$ cat config.mk
export PLATFORM = ihp-sg13g2
export DESIGN_NAME = turn_controller
export DESIGN_NICKNAME = d
export VERILOG_FILES = /design/src/rtl/turn_controller.sv
export SDC_FILE = /design/constraint.sdc
export NUM_CORES = 1
export LEC_CHECK = 0
export ABC_AREA = 1
export BUFFER_PORTS_ARGS = -buffer_cell sg13g2_buf_4
export CORE_MARGIN = 24
export CORE_UTILIZATION = 40
export CTS_CLUSTER_SIZE = 4
export DETAILED_ROUTE_END_ITERATION = 8
export PLACE_DENSITY = 0.65
export SLEW_MARGIN = 20
export SYNTH_ARGS = -nofsm -noshare
export SYNTH_HDL_FRONTEND = slang
export SYNTH_SLANG_ARGS = --single-unit
$ cat constraint.sdc
create_clock -name clk -period 1.9 [get_ports clk]
set_input_delay 0.19 -clock clk [delete_from_list [all_inputs] [get_ports clk]]
set_output_delay 0.19 -clock clk [all_outputs]
set_load 0.02 [all_outputs]
$ cat src/rtl/turn_controller.sv
// Turn sequencer for a two-player board game: key edge detection, move validation,
// per-turn countdown with BCD display and timeout. Optional macro: TURN_TIMEOUT_SKIP_EN.
module turn_controller #(
    parameter int CELLS      = 9,
    parameter int TURN_TICKS = 800
) (
    input  logic                 clk,
    input  logic                 rst,
    input  logic                 tick,
    input  logic                 start,
    input  logic [1:0]           game_end,
    input  logic                 key_valid,
    input  logic [3:0]           key_code,
    input  logic [2*CELLS-1:0]   board,
    output logic [3:0]           location,
    output logic [1:0]           mark,
    output logic                 mark_vld,
    output logic                 whos_turn,
    output logic [3:0]           time_sec,
    output logic [3:0]           time_tenth,
    output logic                 timeout,
    output logic                 reject
);

    localparam logic [1:0] ST_IDLE  = 2'd0;
    localparam logic [1:0] ST_PLAY  = 2'd1;
    localparam logic [1:0] ST_DONE  = 2'd2;
    localparam logic [3:0] LOC_NONE = 4'(CELLS);
    localparam logic [9:0] RELOAD   = 10'(TURN_TICKS);
`ifdef TURN_TIMEOUT_SKIP_EN
    localparam logic SKIP_EN = 1'b1;
`else
    localparam logic SKIP_EN = 1'b0;
`endif

    logic [1:0] r_state;
    logic       r_key_prev;
    logic [9:0] r_cnt;
    logic [3:0] r_location;
    logic [1:0] r_mark;
    logic       r_mark_vld;
    logic       r_whos_turn;
    logic [3:0] r_time_sec;
    logic [3:0] r_time_tenth;
    logic       r_timeout;
    logic       r_reject;

    logic       w_press;
    logic       w_eval;
    logic       w_valid_cell;
    logic       w_accept;
    logic       w_refuse;
    logic       w_dec;
    logic       w_expire;
    logic [1:0] w_state_nxt;
    logic [9:0] w_cnt_nxt;
    logic       w_turn_nxt;

    function automatic logic [1:0] cell_of(input logic [2*CELLS-1:0] b, input logic [3:0] idx);
        logic [1:0] v;
        v = 2'b00;
        for (int i = 0; i < CELLS; i++) begin
            v = (idx == 4'(i)) ? b[2*i +: 2] : v;
        end
        return v;
    endfunction

    function automatic logic [3:0] digit_hundreds(input logic [9:0] c);
        logic [9:0] q;
        q = c / 10'd100;
        return q[3:0];
    endfunction

    function automatic logic [3:0] digit_tens(input logic [9:0] c);
        logic [9:0] q;
        q = (c / 10'd10) % 10'd10;
        return q[3:0];
    endfunction

    // Press qualification and move validation
    always_comb begin
        w_press      = key_valid & ~r_key_prev;
        w_eval       = w_press && (r_state == ST_PLAY) && (r_cnt != 10'd0);
        w_valid_cell = (key_code < LOC_NONE) && (cell_of(board, key_code) == 2'b00);
        w_accept     = w_eval && w_valid_cell;
        w_refuse     = w_eval && !w_valid_cell;
        w_dec        = (r_state == ST_PLAY) && tick && (r_cnt != 10'd0) && !w_accept;
        w_expire     = w_dec && (r_cnt == 10'd1);
    end

    // Game state sequencing; a nonzero game_end overrides every other transition
    always_comb begin
        w_state_nxt = r_state;
        if (game_end != 2'b00) begin
            w_state_nxt = ST_DONE;
        end else begin
            case (r_state)
                ST_IDLE: w_state_nxt = start ? ST_PLAY : ST_IDLE;
                ST_PLAY: w_state_nxt = start ? ST_PLAY : ST_IDLE;
                ST_DONE: w_state_nxt = ST_IDLE;
                default: w_state_nxt = ST_IDLE;
            endcase
        end
    end

    // Turn timer and turn ownership; an accepted move outranks a same-cycle tick
    always_comb begin
        w_cnt_nxt  = r_cnt;
        w_turn_nxt = r_whos_turn;
        if (w_accept) begin
            w_cnt_nxt  = RELOAD;
            w_turn_nxt = ~r_whos_turn;
        end else if (w_dec) begin
            w_cnt_nxt = r_cnt - 10'd1;
        end else if ((r_state == ST_IDLE) && (w_state_nxt == ST_PLAY)) begin
            w_cnt_nxt = RELOAD;
        end else if (SKIP_EN && r_timeout && (r_state == ST_PLAY)) begin
            w_cnt_nxt  = RELOAD;
            w_turn_nxt = ~r_whos_turn;
        end else begin
            w_cnt_nxt = r_cnt;
        end
    end

    // State, strobes and display registers
    always_ff @(posedge clk) begin
        if (!rst) begin
            r_state      <= ST_IDLE;
            r_key_prev   <= 1'b0;
            r_cnt        <= RELOAD;
            r_location   <= LOC_NONE;
            r_mark       <= 2'b00;
            r_mark_vld   <= 1'b0;
            r_whos_turn  <= 1'b0;
            r_time_sec   <= digit_hundreds(RELOAD);
            r_time_tenth <= digit_tens(RELOAD);
            r_timeout    <= 1'b0;
            r_reject     <= 1'b0;
        end else begin
            r_state      <= w_state_nxt;
            r_key_prev   <= key_valid;
            r_cnt        <= w_cnt_nxt;
            r_whos_turn  <= w_turn_nxt;
            r_mark_vld   <= w_accept;
            r_reject     <= w_refuse;
            r_timeout    <= w_expire;
            r_time_sec   <= digit_hundreds(r_cnt);
            r_time_tenth <= digit_tens(r_cnt);
            if (w_accept) begin
                r_location <= key_code;
                r_mark     <= r_whos_turn ? 2'b10 : 2'b01;
            end else begin
                r_location <= r_location;
                r_mark     <= r_mark;
            end
        end
    end

    assign location   = r_location;
    assign mark       = r_mark;
    assign mark_vld   = r_mark_vld;
    assign whos_turn  = r_whos_turn;
    assign time_sec   = r_time_sec;
    assign time_tenth = r_time_tenth;
    assign timeout    = r_timeout;
    assign reject     = r_reject;

endmodule
==> results.md, run 1 <==
- The run finished, with violations left.
- The checks that failed: negative setup slack.
- The worst-case hold path end point is r_key_prev.
- Entering global routing, the biggest net connects 9 pins.
- The via count of the first global-routing pass came to 2159.
- During placement, the flow inserted port buffers numbering 46.
- In the synthesized netlist, the number of instances is 275.
- STA classifies the critical path startpoint as a flop.
- The normalized max-slew margin is 0.919.
- Setup repair after global routing could not meet its margin everywhere.
- The deepest level of the CTS H-tree is 3.
- The reg-to-reg endpoint is time_tenth[2].
- The path type of the worst min-delay path is primary input to flop.
- Summed over all nets, wire length on Metal4 after detailed routing comes to 243 um.
- The portion of the post-synthesis area used by sequential elements is 0.416.
- For this run, the number of Yosys warnings is 1.
- The count of different cell masters after synthesis is 25.
- Along the worst hold path, the cell count comes to 3.
- STA puts the critical path data required time at 1.99 ns.
- The number of slew-limit violations in the final report is 0.
- The max-fanout violation count is 0.
- Final hold analysis gives a worst-case slack of 0.109 ns.
- Measured on the finished design, the core utilization comes to 0.603.
- In the global route stage, overall resource usage came out at 0.0572.
- In this run, synthesis produced a sequential element count of 30.
- The max-capacitance violation count is 0.
- Global routing finished with a remaining overflow of 0.
- The final number of setup-violating endpoints is 5.
- The layout has 517 filler cells.
- The global placement routability congestion is 0.509.
- The count of nets left with antenna violations once routing finished came out at 0.
- The area of the multi-input gates is 1790 um2.
- The final setup slack of the worst path is -0.246 ns.
- In the finished design, the share of the clock period the worst path needs comes to 1.13.
- The latest clock arrival within the worst-skew pair is 0.22 ns.
- The routed length on Metal2 is 4520 um.
- The number of buffers created by CTS is 9.
- The clock root buffer is sg13g2_buf_4.
- The maximum clock frequency is 0.466 GHz.
- In this run the worst path has a maximum fanout of 4.
- The die extent in x is 142 um.
- The register-to-register setup slack is -0.25 ns.
- Hold repair after CTS inserted 0 buffers.
- The total wire length after detailed routing is 7970 um.
- For this run, design rule violations remaining after detail routing come to 0.
- The first global-routing pass estimated 12700 um of wire.
- The detailed-route vias per instance is 4.85.
- The number of antenna repair diodes is 0.
- The cell area after technology mapping is 3530 um2.
- The number of hold violations in the final report is 0.
- The fraction of final layout cells with drive strength greater than 1 is 0.207.
- Relative to the synthesized area, the layout overhead comes to 44.9%.
- The via count is 2107.
- The detailed placer's ending HPWL is 6700 um.
- The worst reg2reg path depth is 22.
- The overall die area is 20200 um2.
- The worst setup path is captured at a flop.
- The detailed-routed wire length on Metal3 is 3180 um.
- The peak supply drop is 3410 uV.
- The endpoint arrival time on the critical path is 2.24 ns.
- By startpoint and endpoint, the worst setup path is classified as flop to flop.
- The initial utilization of the core area, before any placement, comes to 0.416.
- The analysis attributes to cell leakage a power of 0.231 uW.
- In this run the count of I/O pins placed on the die edge is 47.
- The worst path in the final design needs a cycle of 2.15 ns, including I/O delays and setup.
- The first routing iteration left 102 violations.
- The floorplan step defined a core boundary enclosing 8490 um2.
- The startpoint identified for the worst register-to-register timing path is r_cnt[7].
- The die is 142 um tall.
- Counting every sink on the clock net gives 30.
- The maximum root-to-sink buffer count is 2.
- The sequential standard cell area is 1480 um2.
- The startpoint identified for the worst hold timing path is key_valid.
- The net count of the finished layout is 459.
- The transition time of the tightest slew-check pin is 0.204 ns.
- The clock tree from TritonCTS is done.
- The iteration count of the initial detailed-routing pass is 4.
- The clock skew is 0.00601 ns.
- The initial antenna violation count is 0.
- Dividing total power by cell area gives a power density of 259 nW/um2.
- Across the placement rows, the number of tap cells is 0.
- The initialized floorplan defines 24 standard-cell rows.
- The mean instance size in the synthesized netlist is 12.8 um2.
- The average wire length per cell after detail routing is 18.4 um.
- The post-CTS clock slew at the launch and capture registers of the worst setup and hold paths is 0.04 ns.
placed cells by master, fill, tap and decap left out:
cell type	count
sg13g2_nor3_1	2
sg13g2_xnor2_1	6
sg13g2_nand3_1	29
sg13g2_inv_8	2
sg13g2_buf_4	56
sg13g2_buf_2	2
sg13g2_nor2_2	1
sg13g2_nor2b_1	4
sg13g2_a21oi_1	18
sg13g2_inv_1	41
sg13g2_a21o_1	2
sg13g2_nand4_1	3
sg13g2_buf_1	71
sg13g2_nand3b_1	2
sg13g2_nor4_1	1
sg13g2_dfrbpq_2	3
sg13g2_a22oi_1	4
sg13g2_dfrbpq_1	27
sg13g2_nand2b_1	4
sg13g2_xor2_1	1
sg13g2_nand2_1	36
sg13g2_o21ai_1	26
sg13g2_and2_1	3
sg13g2_tiehi	30
sg13g2_or2_1	1
sg13g2_nor2_1	33
sg13g2_inv_2	4
sg13g2_a21oi_2	3
sg13g2_nand2_2	19
state kept, by name, indices dropped and copies added, names as in the netlist:
| name | cells |
|---|---|
| timeout | 1 |
| time_sec | 4 |
| r_cnt | 10 |
| reject | 1 |
| r_state | 2 |
| location | 4 |
| time_tenth | 4 |
| r_key_prev | 1 |
| mark_vld | 1 |
| mark | 2 |
cells in the mapped netlist, drive strengths merged:
| library cell | number | share of area |
|---|---|---|
| nand3b | 2 | 0.0072 |
| tiehi | 1 | 0.0021 |
| nand2 | 55 | 0.13 |
| nor2 | 34 | 0.070 |
| nor2b | 4 | 0.010 |
| xnor2 | 6 | 0.025 |
| dfrbpq | 30 | 0.42 |
| nand3 | 29 | 0.074 |
| buf | 1 | 0.0021 |
| a21oi | 21 | 0.059 |
| nand4 | 3 | 0.0092 |
| a22oi | 4 | 0.012 |
| a21o | 2 | 0.0072 |
| and2 | 3 | 0.0077 |
| or2 | 1 | 0.0026 |
| inv | 45 | 0.078 |
| nand2b | 4 | 0.010 |
| xor2 | 1 | 0.0041 |
| nor3 | 2 | 0.0051 |
| nor4 | 1 | 0.0031 |
| o21ai | 26 | 0.067 |
layout make-up:
cell class | instances | share of cell area
flip-flops and latches | 30 | 0.288
multi-input cells | 198 | 0.350
clock buffers | 13 | 0.0312
repair buffers | 116 | 0.232
tie cells | 30 | 0.0425
clock inverters | 2 | 0.00213
inverters | 45 | 0.0542
logic make-up after synthesis:
family / after synthesis / share of synthesized area
AOI/OAI and AO/OA: 53 / 0.145
xor gates and xnor gates: 7 / 0.0288
buffers and inverters: 46 / 0.0801
DFF: 30 / 0.416
other: 1 / 0.00205
and+or+nand+nor: 138 / 0.328
power breakdown:
part / internal (uW) / total, uW / switching [uW]
logic: 56.3 / 112 / 55.6
clock network: 200 / 365 / 165
registers: 846 / 850 / 3.29
per-layer routing:
layer,global-route usage,share of wire
Metal2,0.145,0.57
Metal5,0,0.0030
Metal4,0.00163,0.031
Metal3,0.0888,0.40
stage by stage:
step           instances  setup TNS (ns)  setup WS (ns)  total power, uW  area (um2)
6_report             434           -1.03         -0.246             1330        5120
3_3_place_gp         405          -0.185        -0.0631              965        4820
5_1_grt              434           -1.92         -0.432             1380        5120
2_1_floorplan        304        -0.00119       -0.00119              909        3750
3_5_place_dp         405          -0.836         -0.210              966        4820
4_1_cts              431          -0.718         -0.179             1340        5080
what timing repair did:
action,CTS,global route
endpoints found under the setup margin,5,11
gates resized for setup,3,5
setup buffers,11,4
pin swaps,9,8
worst max-delay path, cell delays in order, from the launching register on:
cell and delay (ns):
sg13g2_dfrbpq_2 0.23, sg13g2_inv_8 0.03, sg13g2_nand3_1 0.13, sg13g2_buf_1 0.11, sg13g2_nand2b_1 0.10, sg13g2_nand3_1 0.08
sg13g2_buf_1 0.08, sg13g2_buf_1 0.06, sg13g2_nand3_1 0.16, sg13g2_nand2_2 0.09, sg13g2_nand3_1 0.11, sg13g2_nand3_1 0.07
sg13g2_buf_4 0.11, sg13g2_nand3_1 0.11, sg13g2_nand2_1 0.07, sg13g2_nand2_2 0.06, sg13g2_nand2_2 0.04, sg13g2_nand3_1 0.12
sg13g2_nand2_2 0.07, sg13g2_nand2_2 0.05, sg13g2_nand2_2 0.04, sg13g2_nand2_2 0.05, sg13g2_a21oi_2 0.05
worst max-delay path by stage:
stage	start	endpoint	slack [ns]	depth (start not counted)
after global placement	r_cnt[7]	time_tenth[2]	-0.06	20
after CTS	r_cnt[9]	time_tenth[2]	-0.18	25
final	r_cnt[7]	time_tenth[2]	-0.25	22
after detailed placement	r_cnt[9]	time_tenth[2]	-0.21	20
after floorplan	r_cnt[7]	time_tenth[2]	-0.001	22
after global routing	r_cnt[9]	time_tenth[2]	-0.43	25
No activity file was read; power rests on OpenSTA's default activity.
==> run 2: changes to the inputs <==
CORE_ASPECT_RATIO = 0.8   (was not set)
==> run 2 against run 1 <==
  * The run still ends with negative setup slack unresolved
  * Total power increased by 0.63%
  * Via count increased by 0.76%
  * First-iteration DRC count decreased by 28%
  * Largest power group unchanged
  * Critical path depth increased by 2
  * Cell area increased by 0.92%
  * Sequential share of layout area decreased by 0.23 points
  * Clock power increased by 2%
  * Final cell count increased by 1.2%
  * Die area increased by 0.28%
  * Fmax increased by 0.14%
  * Count of clock-buffer cells in the layout increased by 1
==> results.md, run 2 (synthesized netlist as in run 1, its figures left out) <==
- The flow ran to the end, but the final reports show violations.
- The final reports fail on negative setup slack.
- The critical path ends at time_tenth[2].
- The flow inserted 0 tap cells.
- The H-tree was split into 3 levels.
- The post-place instance area is 4790 um2.
- STA classifies the critical path endpoint as a flop.
- The worst path in the final design needs a cycle of 2.14 ns, including I/O delays and setup.
- The detailed-route vias per instance is 4.84.
- The final setup slack of the worst path is -0.243 ns.
- The number of buffer cells added on primary ports is 46.
- Across the VDD grid, the largest voltage drop is 2120 uV.
- The worst setup path is launched from a flop.
- The initialized floorplan defines 21 standard-cell rows.
- In this run the critical register-to-register path is launched from r_cnt[7].
- The max-fanout violation count is 0.
- The final layout contains 463 nets.
- The maximum root-to-sink buffer count is 2.
- 47 I/O pins were placed.
- Entering global routing, the biggest net connects 9 pins.
- The die is 132 um tall.
- The finished layout cell area is 5170 um2.
- For this run, the total global-route usage over all layers was measured as 0.0568.
- The count of nets left with antenna violations once routing finished came out at 0.
- Data on the critical path is required at its endpoint by 2.00 ns.
- After the first detailed-routing iteration, the DRC count stood at 73.
- Dividing total power by cell area gives a power density of 259 nW/um2.
- The detailed placer's ending HPWL is 6570 um.
- In this run the worst path has a maximum fanout of 4.
- The leakage power is 0.219 uW.
- Leaving out fill and tap cells, the most frequent cell in the layout is sg13g2_buf_1.
- The number of antenna repair diodes is 0.
- The clock skew is 0.00694 ns.
- The fill cell instance count of the final layout is 484.
- The total congestion overflow after global routing is 0.
- The path type of the worst setup path is flop to flop.
- The endpoint identified for the worst register-to-register timing path is time_tenth[2].
- The most critical setup path has its startpoint at r_cnt[7].
- After clock tree synthesis, the clock-pin slew on the worst setup and hold paths is 0.04 ns.
- The number of hold violations in the final report was 0.
- The worst register-to-register path has a setup slack of -0.24 ns.
- In this run the tightest slew margin relative to its limit is 0.917.
- For this block, the via count after detailed routing is 2123.
- Across the run, the number of max-cap violations was 0.
- The ratio of final minimum period to clock period is 1.13.
- In this run, post-CTS hold repair placed 0 buffers.
- The number of buffers created by CTS is 9.
- The clock sink count is 30.
- The total wire length after detailed routing is 7940 um.
- The register with the most flip-flops is r_cnt.
- The smallest hold slack is 0.103 ns.
- Setup violations remaining at the end of the flow were counted as 5.
- Clock latency on the worst-skew pair, taken at its later pin, is 0.23 ns.
- The initial standard-cell utilization of the core is 0.425.
- Dividing the detail-routed wire length by the instance count gives 18.1 um.
- The number of remaining DRC errors is 0.
- The post-synthesis to final-layout area growth is 46.2%.
- In the layout the commonest cells are sg13g2_buf_1 (75), sg13g2_buf_4 (56), sg13g2_inv_1 (42), sg13g2_nand2_1 (37), sg13g2_nor2_1 (34).
- The core footprint is 8310 um2.
- The endpoint arrival time on the critical path is 2.24 ns.
- The initial antenna violation count is 0.
- The global-route wire length before repair is 13100 um.
- The transition time of the tightest slew-check pin is 0.209 ns.
- The iteration count of the initial detailed-routing pass is 6.
- The register with the most flip-flops in the layout has 10 of them.
- TritonCTS built the clock tree.
- From left edge to right edge, the die measures 153 um.
- Setup repair after global routing could not meet its margin everywhere.
- For the worst flop-to-flop path, the logic depth is 24.
- The setup total negative slack is -1.11 ns.
- Routability-driven placement finished with a final weighted congestion of 0.512.
- The clock root buffer is sg13g2_buf_4.
- The maximum clock frequency is 0.467 GHz.
- In this run the worst hold path is classified as primary input to flop.
- The fraction of final layout cells with drive strength greater than 1 is 0.207.
- The via count of the first global-routing pass is 2285.
- The die covers 20200 um2.
- The number of slew-limit violations in the final report is 0.
run 2: how the worst min path moves through the flow:
stage,slack (ns),start,cells past startpoint,to
3_5_place_dp,0.29,location[0],2,location[0]
6_report,0.10,key_valid,3,r_key_prev
2_1_floorplan,0.26,rst,1,time_sec[3]
3_3_place_gp,0.29,location[0],2,location[0]
4_1_cts,0.09,key_valid,3,r_key_prev
5_1_grt,0.09,key_valid,3,r_key_prev
run 2: cell type report:
cell class | instances | area (um2) | area share
multi-input cells | 198 | 1800 | 0.348
flip-flops and latches | 30 | 1480 | 0.286
repair buffers | 120 | 1220 | 0.236
inverters | 45 | 279 | 0.0541
tie cells | 30 | 218 | 0.0421
clock buffers | 14 | 167 | 0.0323
clock inverters | 2 | 10.9 | 0.00211
run 2: where the power goes:
part / total [uW] / switching [uW] / internal [uW]
combinational: 114 / 56.9 / 56.8
sequential: 850 / 3.26 / 847
clock: 372 / 166 / 206
run 2: stage by stage:
stage | power (uW) | setup slack [ns] | instances | utilization
after floorplan | 909 | -0.00119 | 304 | -
after global placement | 966 | -0.0741 | 402 | 0.577
after detailed placement | 967 | -0.199 | 402 | 0.577
after CTS | 1340 | -0.153 | 426 | 0.607
after global routing | 1400 | -0.489 | 439 | 0.622
final | 1340 | -0.243 | 439 | 0.622
run 2: worst max-delay path, stage by stage, from the launching register on:
cell and delay (ns):
sg13g2_dfrbpq_2 0.23, sg13g2_inv_8 0.04, sg13g2_a21oi_2 0.08, sg13g2_nand2_2 0.06, sg13g2_nand2_1 0.05, sg13g2_nand2_2 0.06
sg13g2_nand2_2 0.04, sg13g2_nand3_1 0.11, sg13g2_nand3_1 0.10, sg13g2_nand3_1 0.14, sg13g2_buf_1 0.10, sg13g2_nand2_1 0.03
sg13g2_o21ai_1 0.10, sg13g2_nand3_1 0.07, sg13g2_buf_4 0.11, sg13g2_nand3_1 0.11, sg13g2_nand2_1 0.08, sg13g2_nand2_2 0.06
sg13g2_nand2_2 0.04, sg13g2_nand3_1 0.12, sg13g2_nand2_2 0.08, sg13g2_nand2_2 0.05, sg13g2_nand2_2 0.04, sg13g2_nand2_2 0.05
sg13g2_a21oi_2 0.06
run 2: timing repair:
action / 4_1_cts / 5_1_grt
setup buffers: 9 / 13
pin swaps: 8 / 12
gates resized for setup: 3 / 7
endpoints found under the setup margin: 5 / 5
run 2: routing by layer:
metal | wire [um] | up-vias | track usage | part of all wire
Metal5 | 0 | - | 0 | 0
Metal4 | 151 | 0 | 0 | 0.019
Metal3 | 3530 | 27 | 0.0946 | 0.44
Metal2 | 4270 | 887 | 0.137 | 0.54
Metal1 | - | 1209 | - | -
==> run 3: changes to the inputs <==
PLACE_DENSITY = not set   (was 0.65)
PLACE_DENSITY_LB_ADDON = 0.1   (was not set)
clock period = 2.09 ns   (was 1.9 ns; I/O delays follow)
==> run 3 against run 2 <==
  * The run still ends with negative setup slack unresolved
  * Non-clock buffer count decreased by 32
  * Final cell count down 8.4%
  * Combinational power decreased by 11%
  * Critical endpoint is now time_tenth[0]
  * Clock power is 18% lower
  * Fmax is 0.87% lower
  * First-iteration DRC count rose by 78%
  * Count of clock-buffer cells in the layout down 5
  * Sequential share of layout area is 1.5 points higher
==> results.md, run 3 (synthesized netlist as in run 1, its figures left out) <==
- The global placement routability congestion is 0.504.
- Before antenna repair, the detailed router went through 4 iterations.
- Setup violations remaining at the end of the flow were counted as 4.
- Once placement finished, the instance area stood at 4510 um2.
- The kind of capture point of the worst setup path is a flop.
- The number of antenna repair diodes is 0.
- Walking the worst path, the cells encountered are inv_8 -> nand3_1 -> buf_1 -> nand2b_1 -> nand3_1 -> nand3_1 -> buf_1 -> nand2_1 -> nand2_1 -> nand2_2 -> nand2_2 -> nand2_2 -> nand2_2 -> nand3_1 -> nand3_1 -> buf_1 -> buf_1 -> buf_1 -> buf_1 -> buf_1 -> a21oi_1 -> nand2_1 -> a21oi_1.
- The initial antenna violation count is 0.
- Across the routed clock network, the largest skew measured is 0.00950 ns.
- The top-level port count is 47.
- The number of placed instances, taps included is 363.
- The worst hold path cell count is 3.
- The register-to-register setup slack is -0.07 ns.
- The post-synthesis to final-layout area growth is 38.7%.
- For this run, the slowest stage of the critical path takes 0.22 ns.
- The source of the critical timing path is r_cnt[7].
- VDD sags by at most 2170 uV.
- The detailed-routed wire length on Metal3 is 3570 um.
- The die extent in x is 153 um.
- The checks that failed: negative setup slack.
- The worst reg2reg path depth is 23.
- Measured on the finished design, the core utilization comes to 0.590.
- The max-fanout violation count is 0.
- Across all layers, the routed design uses 2039 vias.
- For this block, the initial DRC count from the detailed router was 130.
- The dominant cell type by count on the critical path is sg13g2_buf_1.
- The number of hold violations in the final report is 0.
- The critical path contains buffers and inverters numbering 8 combined.
- The clock tree from TritonCTS is done.
- The deepest level of the CTS H-tree is 3.
- Clock latency on the worst-skew pair, taken at its later pin, is 0.23 ns.
- For this run, the number of standard cells in the final layout without fillers is 402.
- TritonCTS created 9 clock buffers.
- The number of slew-limit violations in the final report is 0.
- The initial standard-cell utilization of the core is 0.425.
- The normalized max-slew margin is 0.906.
- The total wire length after detailed routing is 7920 um.
- The launch instance of the worst min-delay path is key_valid.
- In this run the static leakage power is 0.241 uW.
- For this run, the total global-route usage over all layers was measured as 0.0541.
- The maximum fanout along the worst path is 4.
- Row generation in the floorplan step produced 21 rows.
- The number of tap cells inserted is 0.
- Leaving out fill and tap cells, the most frequent cell in the layout is sg13g2_buf_4.
- The max-capacitance violation count is 0.
- STA classifies the critical path startpoint as a flop.
- In the final timing run, aggregate negative setup slack is -0.180 ns.
- The tree is rooted in a sg13g2_buf_4.
- Setup repair after global routing could not meet its margin everywhere.
- The final antenna-violating net count is 0.
- For this design, the slowest cell found on the critical path is sg13g2_dfrbpq_2.
- The fraction of final layout cells with drive strength greater than 1 is 0.226.
- The via count of the first global-routing pass is 2086.
- The path type of the worst min-delay path is primary input to flop.
- In this run the number of cells on the critical path is 23.
- The first global-routing pass estimated 12300 um of wire.
- After detailed routing, the number of remaining DRC violations is 0.
- The maximum number of pins on one net before global-route repair is 9.
- The startpoint of the most critical register-to-register path is r_cnt[7].
- The gate family responsible for the most delay along the worst path is simple AND/OR/NAND/NOR gates.
- The critical path data required time is 2.18 ns.
- The total congestion overflow after global routing is 0.
- The overall die area is 20200 um2.
- The vertical extent of the die is 132 um.
- The flow ran to the end, but the final reports show violations.
- After detailed routing, the number of vias per cell comes to 5.07.
- The smallest hold slack is 0.127 ns.
- For the pin with the worst max-slew slack, the measured transition is 0.236 ns.
- Derived from the worst setup path, the maximum achievable clock frequency is 0.463 GHz.
- The clock sink count is 30.
- The final critical delay including setup and external delays is 2.16 ns.
- The final setup slack of the worst path is -0.0716 ns.
- The HPWL after detailed placement is 6330 um.
- The ratio of final minimum period to clock period is 1.03.
- The path type of the worst setup path is flop to flop.
- Detailed routing placed a total of 61 um of wire on Metal4.
- The clock passes through at most 2 buffers.
- The core region is 8310 um2.
- Dividing total power by cell area gives a power density of 240 nW/um2.
- The routed length on Metal2 is 4280 um.
- The post-CTS clock slew at the launch and capture registers of the worst setup and hold paths is 0.04 ns.
- In the layout the commonest cells are sg13g2_buf_4 (57), sg13g2_inv_1 (42), sg13g2_buf_1 (38), sg13g2_nand2_1 (36), sg13g2_nor2_1 (34).
- The number of flip-flops in the largest register is 10.
- The average wire length per cell after detail routing is 19.7 um.
- The number of buffers inserted for hold repair after clock tree synthesis is 0.
- The number of buffer cells added on primary ports is 46.
- The endpoint arrival time on the critical path is 2.25 ns.
- The net count of the finished layout is 431.
- With fillers left out, the area of the finished cells amounts to 4900 um2.
- The register with the most flip-flops is r_cnt.
==> run 3: metrics by stage <==
| stage | power (uW) | setup slack (ns) |
|---|---|---|
| floorplan | 826 | 0.118 |
| global placement | 875 | -0.00179 |
| detailed placement | 876 | -0.0641 |
| CTS | 1180 | 0.00505 |
| global route | 1230 | -0.302 |
| finish | 1180 | -0.0716 |
==> run 3: where the power goes <==
part / total, uW / internal [uW] / switching, uW
sequential: 773 / 770 / 2.98
combinational: 101 / 49.4 / 51.5
clock: 304 / 160 / 144
total: 1180 / 979 / 199
==> run 3: path summary, 6_finish.rpt <==
| check | to |
|---|---|
| worst max-delay path | time_tenth[0] |
| worst min register to register | location[0] |
| worst max register to register | time_tenth[0] |
| worst min-delay path | r_key_prev |
==> run 3: routing by layer <==
layer   vias up  part of all wire  GRT usage
Metal5        -                 0          0
Metal4        0            0.0077          0
Metal3       14              0.45     0.0920
Metal2      888              0.54      0.128
Metal1     1137                 -          -
==> run 3: final cells by class <==
cell class	count	area, um2
clock buffer	9	131
clock inverter	2	10.9
fill	462	3410
inverter	45	276
multi-input combinational	198	1800
sequential	30	1480
tie	30	218
timing repair buffer	88	991
==> run 3: worst min-delay path: stages <==
cell and delay (ns):
sg13g2_buf_4 0.06, sg13g2_nand2_1 0.03, sg13g2_inv_1 0.02
==> run 3: timing repair <==
item | 4_1_cts | 5_1_grt
resized for setup | 5 | 5
pin swaps | 9 | 14
setup endpoints to repair | 4 | 5
setup buffers | 14 | 14
gates cloned | 0 | 0
